===== src/rtl/scaled_frame_packer.sv =====
// ---------------------------------------------------------------------------
// scaled_frame_packer
//
// Sits behind the 2:1 bilinear scaler. Converts each scaled pixel to RGB565,
// packs pixel pairs into 32-bit words (even pixel in the low half), buffers
// the words in a first-word-fall-through FIFO and drains them as fixed-length
// addressed bursts to the frame-buffer writer, ping-ponging between two
// frame buffers. A rising edge on vs_in restarts the frame: once no burst is
// in flight, buffered data and any half-packed word are discarded and
// addressing returns to the base of the current buffer.
//
// Ports
//   pixclk_in   pixel clock, everything on its rising edge
//   rst_n       synchronous active-low reset
//   vs_in       frame sync level, rising edge starts a new frame
//   de_in       pixel strobe, i_pixel {R8,G8,B8} sampled when high
//   o_valid     burst beat valid
//   o_ready     downstream accepts the beat when o_valid & o_ready
//   o_data      {pixel(2k+1), pixel(2k)} in RGB565
//   o_last      final beat of a burst
//   o_addr      word address of the current burst's first beat
//   o_buf_sel   frame buffer being written
//   frame_done  one-cycle pulse after the last beat of a frame is accepted
//   overflow    sticky, a word was dropped because the FIFO was full
// ---------------------------------------------------------------------------
module scaled_frame_packer #(
    parameter int DST_W      = 320,
    parameter int DST_H      = 360,
    parameter int FIFO_DEPTH = 64,
    parameter int BURST_LEN  = 16,
    parameter int ADDR_W     = 20
) (
    input  logic              pixclk_in,
    input  logic              rst_n,
    input  logic              vs_in,
    input  logic              de_in,
    input  logic [23:0]       i_pixel,
    output logic              o_valid,
    input  logic              o_ready,
    output logic [31:0]       o_data,
    output logic              o_last,
    output logic [ADDR_W-1:0] o_addr,
    output logic              o_buf_sel,
    output logic              frame_done,
    output logic              overflow
);

    localparam int FRAME_PIX   = DST_W * DST_H;
    localparam int FRAME_WORDS = FRAME_PIX / 2;
    localparam int PTR_W       = $clog2(FIFO_DEPTH);
    localparam int CNT_W       = PTR_W + 1;
    localparam int PIX_W       = $clog2(FRAME_PIX + 1);
    localparam int BEAT_W      = $clog2(BURST_LEN);

    typedef enum logic {
        IDLE  = 1'b0,
        BURST = 1'b1
    } state_t;

    state_t state_q, state_d;

    logic              vsPrev_q;
    logic              pending_q, pending_d;
    logic              phase_q, phase_d;
    logic [15:0]       half_q, half_d;
    logic [31:0]       word_q, word_d;
    logic              wordValid_q, wordValid_d;
    logic [PIX_W-1:0]  pixCount_q, pixCount_d;
    logic [PTR_W-1:0]  wrPtr_q, wrPtr_d;
    logic [PTR_W-1:0]  rdPtr_q, rdPtr_d;
    logic [CNT_W-1:0]  count_q, count_d;
    logic [BEAT_W-1:0] beat_q, beat_d;
    logic [ADDR_W-1:0] offset_q, offset_d;
    logic              bufSel_q, bufSel_d;
    logic              frameDone_q, frameDone_d;
    logic              overflow_q, overflow_d;

    logic [31:0]       mem [FIFO_DEPTH];

    logic [15:0]       rgb565;
    logic              vsRise;
    logic              pop;
    logic              lastAccept;
    logic              flush;
    logic              pixAccept;
    logic              pushOk;
    logic              unusedPixBits;

    // The low bits of each colour channel are truncated by the RGB565 format.
    assign rgb565        = {i_pixel[23:19], i_pixel[15:10], i_pixel[7:3]};
    assign unusedPixBits = ^{i_pixel[18:16], i_pixel[9:8], i_pixel[2:0]};

    // Flush waits for IDLE so that a burst already started is never truncated.
    // A packed word may still enter a full FIFO when the head leaves in the
    // same cycle.
    assign vsRise     = vs_in & ~vsPrev_q;
    assign pop        = (state_q == BURST) & o_ready;
    assign lastAccept = pop & (beat_q == BEAT_W'(BURST_LEN - 1));
    assign flush      = (state_q == IDLE) & pending_q;
    assign pixAccept  = de_in & ~pending_q & (pixCount_q < PIX_W'(FRAME_PIX));
    assign pushOk     = wordValid_q & ((count_q != CNT_W'(FIFO_DEPTH)) | pop);

    // A pending frame restart takes priority over starting a new burst.
    always_comb begin
        state_d = state_q;
        case (state_q)
            IDLE:    if (!pending_q && (count_q >= CNT_W'(BURST_LEN))) state_d = BURST;
            BURST:   if (lastAccept) state_d = IDLE;
            default: state_d = IDLE;
        endcase
    end

    // The frame ends exactly on a burst boundary, so the end-of-frame test
    // only needs to look at the offset when a burst's last beat is accepted.
    always_comb begin
        pending_d   = vsRise | (pending_q & ~flush);
        phase_d     = phase_q;
        half_d      = half_q;
        word_d      = word_q;
        wordValid_d = 1'b0;
        pixCount_d  = pixCount_q;
        wrPtr_d     = wrPtr_q + PTR_W'(pushOk);
        rdPtr_d     = rdPtr_q + PTR_W'(pop);
        count_d     = count_q + CNT_W'(pushOk) - CNT_W'(pop);
        overflow_d  = overflow_q | (wordValid_q & ~pushOk);
        beat_d      = beat_q;
        offset_d    = offset_q;
        bufSel_d    = bufSel_q;
        frameDone_d = 1'b0;

        if (pixAccept) begin
            pixCount_d = pixCount_q + PIX_W'(1);
            if (phase_q) begin
                word_d      = {rgb565, half_q};
                wordValid_d = 1'b1;
                phase_d     = 1'b0;
            end else begin
                half_d  = rgb565;
                phase_d = 1'b1;
            end
        end

        if (pop) begin
            if (lastAccept) begin
                beat_d = '0;
                if (offset_q == ADDR_W'(FRAME_WORDS - BURST_LEN)) begin
                    offset_d    = '0;
                    bufSel_d    = ~bufSel_q;
                    frameDone_d = 1'b1;
                end else begin
                    offset_d = offset_q + ADDR_W'(BURST_LEN);
                end
            end else begin
                beat_d = beat_q + BEAT_W'(1);
            end
        end

        if (flush) begin
            phase_d     = 1'b0;
            wordValid_d = 1'b0;
            pixCount_d  = '0;
            wrPtr_d     = '0;
            rdPtr_d     = '0;
            count_d     = '0;
            offset_d    = '0;
            overflow_d  = 1'b0;
        end
    end

    // FSM state register.
    always_ff @(posedge pixclk_in) begin
        if (!rst_n) state_q <= IDLE;
        else        state_q <= state_d;
    end

    // Datapath registers; everything returns to zero under reset.
    always_ff @(posedge pixclk_in) begin
        if (!rst_n) begin
            vsPrev_q    <= 1'b0;
            pending_q   <= 1'b0;
            phase_q     <= 1'b0;
            half_q      <= '0;
            word_q      <= '0;
            wordValid_q <= 1'b0;
            pixCount_q  <= '0;
            wrPtr_q     <= '0;
            rdPtr_q     <= '0;
            count_q     <= '0;
            beat_q      <= '0;
            offset_q    <= '0;
            bufSel_q    <= 1'b0;
            frameDone_q <= 1'b0;
            overflow_q  <= 1'b0;
        end else begin
            vsPrev_q    <= vs_in;
            pending_q   <= pending_d;
            phase_q     <= phase_d;
            half_q      <= half_d;
            word_q      <= word_d;
            wordValid_q <= wordValid_d;
            pixCount_q  <= pixCount_d;
            wrPtr_q     <= wrPtr_d;
            rdPtr_q     <= rdPtr_d;
            count_q     <= count_d;
            beat_q      <= beat_d;
            offset_q    <= offset_d;
            bufSel_q    <= bufSel_d;
            frameDone_q <= frameDone_d;
            overflow_q  <= overflow_d;
        end
    end

    // FIFO storage has no reset; occupancy is tracked by the pointers.
    always_ff @(posedge pixclk_in) begin
        if (pushOk) mem[wrPtr_q] <= word_q;
    end

    assign o_valid    = (state_q == BURST);
    assign o_data     = o_valid ? mem[rdPtr_q] : 32'h0;
    assign o_last     = o_valid & (beat_q == BEAT_W'(BURST_LEN - 1));
    assign o_addr     = bufSel_q ? (ADDR_W'(FRAME_WORDS) + offset_q) : offset_q;
    assign o_buf_sel  = bufSel_q;
    assign frame_done = frameDone_q;
    assign overflow   = overflow_q;

endmodule

===== config.mk =====
export PLATFORM = ihp-sg13g2
export DESIGN_NAME = scaled_frame_packer
export DESIGN_NICKNAME = d
export VERILOG_FILES = /design/src/rtl/scaled_frame_packer.sv
export SDC_FILE = /design/constraint.sdc
export NUM_CORES = 2
export LEC_CHECK = 0
export BUFFER_PORTS_ARGS = -buffer_cell sg13g2_buf_2
export CAP_MARGIN = 10
export CORE_MARGIN = 20
export CORE_UTILIZATION = 50
export CTS_BUF_LIST = sg13g2_buf_2 sg13g2_buf_4 sg13g2_buf_8
export DETAILED_ROUTE_END_ITERATION = 7
export HOLD_SLACK_MARGIN = 0.12
export MAX_ROUTING_LAYER = Metal4
export PLACE_DENSITY = 0.72
export REMOVE_ABC_BUFFERS = 1
export SKIP_LAST_GASP = 1
export SYNTH_ARGS = -nofsm -noshare
export SYNTH_HDL_FRONTEND = slang
export SYNTH_SLANG_ARGS = --single-unit

===== constraint.sdc =====
create_clock -name pixclk_in -period 1.45 [get_ports pixclk_in]
set_input_delay 0.145 -clock pixclk_in [delete_from_list [all_inputs] [get_ports pixclk_in]]
set_output_delay 0.145 -clock pixclk_in [all_outputs]
set_load 0.01 [all_outputs]

# Word level (Yosys, flattened, before mapping)
# Memory sizes are Yosys's and may differ from the RTL's. A register that Yosys moved wholly into a read port is not among the register bits.
# Cells that the tools add are included.
dict set report op_classes {
  addsub 8
  order_cmp 2
  n_eq_ne 3
  mux 13
  bitwise_logic 22
  reduce_logical 9
}
# cell n
set ops {}
lappend ops {{$mux W20} 2}
lappend ops {{$mux W32} 1}
lappend ops {{$add A16 B20 Y20 const A} 1}
lappend ops {{$add A20 B5 Y20 const B} 1}
lappend ops {{$eq A20 B16 Y1 const B} 1}
lappend ops {{$add A17 B1 Y17 const B} 1}
lappend ops {{$lt A17 B17 Y1 const B} 1}
lappend ops {{$add A6 B1 Y6} 2}
lappend ops {{$and A1 B1 Y1} 10}
lappend ops {{$not A1 Y1} 9}
lappend ops {{$add A7 B1 Y7} 1}
lappend ops {{$ge A7 B5 Y1 const B} 1}
lappend ops {{$mux W1} 7}
lappend ops {{$ne A7 B7 Y1 const B} 1}
lappend ops {{$sub A7 B1 Y7} 1}
lappend ops {{$mux W6} 1}
lappend ops {{$reduce_and A2 Y1} 3}
lappend ops {{$reduce_and A3 Y1} 2}
lappend ops {{$add A4 B1 Y4 const B} 1}
lappend ops {{$eq A4 B4 Y1 const B} 1}
lappend ops {{$mux W4} 1}
lappend ops {{$or A1 B1 Y1} 3}
lappend ops {{$reduce_or A3 Y1} 1}
lappend ops {{$pmux W1 S2} 1}
lappend ops {{3 further kinds} 3}
dict set report totals {
  ff_bits 116
  ram_bits 2048
  in_bits 29
  output_inout_bits 57
  wordCells 74
  mem_count 1
}
# name depth width rd rd_ports_with_merged_regs wr line_no
set mem_list {}
lappend mem_list {mem 64 32 1 1 1 78} ;# logic [31:0] mem [FIFO_DEPTH];

# Depth between registers and ports, before layout
dict set report depth {
  depth_word 6
  mapped_depth 12
  ltp_nobuf 6
}

# Worst setup path before layout
# No wires, ideal clock.
dict set report synth_path {
  path_kind {register to output}
  start {register, netlist name rdPtr_q[2]}
  end {output o_data[23]}
  t_arrival_ps 1334
  t_required_ps 1305
  slack_ps -29
  stages_incl_launch_ff 9
  n_path_buf 4
  cell_sequence {dfrbpq_1 -> buf_8 -> buf_2 -> buf_4 -> buf_4 -> mux4_1 -> mux4_1 -> o21ai_1 -> nand2_1}
}
# element line_no
set synth_rtl {}
lappend synth_rtl {{to (decl)} 40} ;# output logic [31:0] o_data,

==> impl_metrics.toml <==
[routing]
first_pass_iters = 6
vias = 61490
wirelength_um = 410000
post_drt_wl_per_cell_um = 40.9
drtIter0Drc = 3288
drc = 0
ant_nets = 0
via_per_inst = 6.13

[clocking]
clk_pin_slew_ns = 0.03
cts_made_buffers = 352
clock-sinks = 2160
cts_max_level = 6
clk_latency_ns = 0.53
cts_tree = "built"
root_buffer = "buf_8"
cts_buffer_depth = 4

[synthesis]
yosysWarnings = 1
synth_area_leaders = "dfrbpq_1 (57%), mux2_1 (21%), mux4_1 (12%)"
synth.most_common_cell = "dfrbpq_1"
synth_area_um2 = 186000
seq_area_frac_synth_pct = 56.9
synth_common_cells = "dfrbpq_1 (2160), mux2_1 (2132), mux4_1 (575)"
synth-seq-cells = 2160
synth_cell_types = 41
syn_inst = 6510
ys.flop_type = "dfrbpq_1"
yosysTopAreaCellShare_pct = 56.9
avgSynthCellArea_um2 = 28.5
synth_top_area_cell = "dfrbpq_1"

[sta]
relSlewSlack_pct = 71.6
tns_ns = -368.22
drv_slew = 0
period_minus_slack_ns = 2.66
hold_viol_final = 0
holdWs_ns = 0.282
worstMarginPinSlew_ns = 0.712
rsz0062_at_grt = "true"
timing.final.ws_setup_ns = -1.21
max_clock_freq_ghz = 0.376
setup_violations = 2078
drv_fanout = 2
post-route-period-util_pct = 183
finClkSkew_ns = 0.0179

[global_routing]
grt_pass1_wl_um = 581000
grt_overflow_total = 0
antenna_found_initial = 5
grtUsagemetal2_pct = 28.4
track_usage_pct = 16.6
grt_pass1_vias = 66454
grt_busiest_layer = "Metal2"
grt_max_degree = 17
grtUsagemetal4_pct = 0.471
grt.metal3_usage_pct = 20.2

[min_path]
hold_path_class = "in -> reg"

[pwr]
power.density_nw_per_um2 = 519
pwr-share-seq_pct = 68.2
switchingPower_uw = 17100
p_clk_share_pct = 30.5
power_uw = 118000
internal_power_uw = 101000
combPwrFrac_pct = 1.3
total_leakage_power_uw = 10.6
ir_drop_v = 0.0202
switching_share_pct = 14.5

[setup_path]
start_kind = "flop"
worstPathRequired_ns = 1.31
crit_fanout = 7
end_kind = "primary output"
cp.arrival_ns = 2.51
crit_type = "reg -> out"

[flow_run]
maxCapViolCount = 0

[layout]
syn2layout_area_growth_pct = 22.7
fill_cells = 16496
final_util_pct = 61.9
fin_nets = 10008
drive_above_1_share_pct = 15.2

[floorplanning]
core_um2 = 368000
die_h_um = 650
fp.dieW_um = 650
die-area_um2 = 422000
num_tap_cells = 0
std_cell_rows = 160
io_pins = 86
start_util_pct = 50.4

[placement]
hpwl_um = 310000
place_congestion = 0.598
port_buffers = 73

[status]
violations = "max-fanout violations, negative setup slack"
outcome = "finished, violations left"
layout make-up:
type / count / area (um2) / share of cell area, %
multi-input combinational: 3521 / 68600 / 30.1
clock inverter: 4 / 23.6 / 0.0103
inverter: 18 / 111 / 0.0485
timing repair buffer: 1762 / 28300 / 12.4
clock buffer: 398 / 9390 / 4.12
tie: 2164 / 15700 / 6.89
antenna: 7 / 38.1 / 0.0167
sequential: 2160 / 106000 / 46.4
power by group through the flow:
| stage | Combinational (uW) | Clock, uW | Sequential, uW |
|---|---|---|---|
| floorplan | 786 | 0 | 81700 |
| global placement | 1310 | 0 | 81600 |
| detailed placement | 1330 | 0 | 81600 |
| CTS | 1370 | 36000 | 80800 |
| global route | 1690 | 38100 | 80700 |
| finish | 1500 | 36100 | 80800 |
cell usage in the layout (no fill, tap or decap), drive strengths merged, types with 6 or more instances in the layout:
cell | synthesis | routed
inv | 18 | 22
and2 | 77 | 77
nor3 | 14 | 14
nand2 | 111 | 111
nor2b | 23 | 23
nand3 | 33 | 33
nand4 | 24 | 24
xor2 | 28 | 28
tiehi | 1 | 2160
o21ai | 140 | 140
a221oi | 30 | 30
buf | 809 | 2137
nor4 | 9 | 9
nor2 | 115 | 115
and4 | 6 | 6
or2 | 6 | 6
dlygate4sd3 | 0 | 23
xnor2 | 36 | 36
antennanp | 0 | 7
dfrbpq | 2160 | 2160
mux4 | 575 | 575
a22oi | 25 | 25
a21oi | 42 | 42
mux2 | 2132 | 2132
and3 | 6 | 6
nand2b | 79 | 79
state kept, by name, summed over array words and instances, names as in the netlist:
| name | cells |
|---|---|
| mem | 2048 |
| word_q | 32 |
| phase_q | 1 |
| pixCount_q | 17 |
| pending_q | 1 |
| count_q | 7 |
| beat_q | 4 |
| overflow | 1 |
| wrPtr_q | 6 |
| rdPtr_q | 6 |
| frame_done | 1 |
| vsPrev_q | 1 |
| offset_q | 16 |
| o_buf_sel | 1 |
| half_q | 16 |
| o_valid | 1 |
| wordValid_q | 1 |
layer usage:
layer	share of wire, %	up-vias	wire length [um]
Metal4	2.7	0	10900
Metal5	0	-	0
Metal2	52	29509	213000
Metal3	45	958	186000
Metal1	-	31023	-
cell families (layout without fill, tap and decap cells):
kind of cell	count (synthesis)	count (layout)	synth area share (%)
compound gates	241	241	1.30
flops	2160	2160	56.9
mux	2707	2707	32.6
xor+xnor	64	64	0.500
other cells	2	2171	0.00781
simple gates	509	509	2.42
buf+inv	827	2182	6.23
worst max-delay path, stage by stage, from the launching register on:
cell and delay (ns):
dfrbpq_2 0.25, buf_16 0.13, buf_16 0.08, buf_16 0.06, buf_8 0.06, mux4_1 0.26, mux4_1 0.20, o21ai_1 0.55
buf_8 0.21, o21ai_1 0.06, buf_2 0.10
final timing paths:
check,start,to,slack [ns],cells past startpoint
min reg2reg,overflow$_SDFF_PP0_,overflow$_SDFF_PP0_,0.29,2
min,i_pixel[4],word_q[17]$_SDFFE_PN0P_,0.28,4
max reg2reg,count_q[2]$_SDFF_PP0_,mem[20][18]$_DFFE_PP_,-0.31,11
max,rdPtr_q[2]$_SDFF_PP0_,o_data[25],-1.21,10
timing repair:
action | in CTS | in global routing
setup endpoints to repair | 2074 | 2161
hold buffers | 23 | 0
hold endpoints to repair | 111 | 0
gates cloned | 0 | 0
resized for setup | 172 | 140
setup buffers | 75 | 72
pin swaps | 57 | 55
stage by stage:
step                cells  setup WS (ns)  area [um2]
global placement     9483         -0.878      214000
CTS                  9974          -1.35      226000
global route        10027          -1.45      228000
detailed placement   9486         -0.963      214000
floorplan            7863         -14.60      190000
finish              10034          -1.21      228000
No activity file was read; power rests on OpenSTA's default activity.
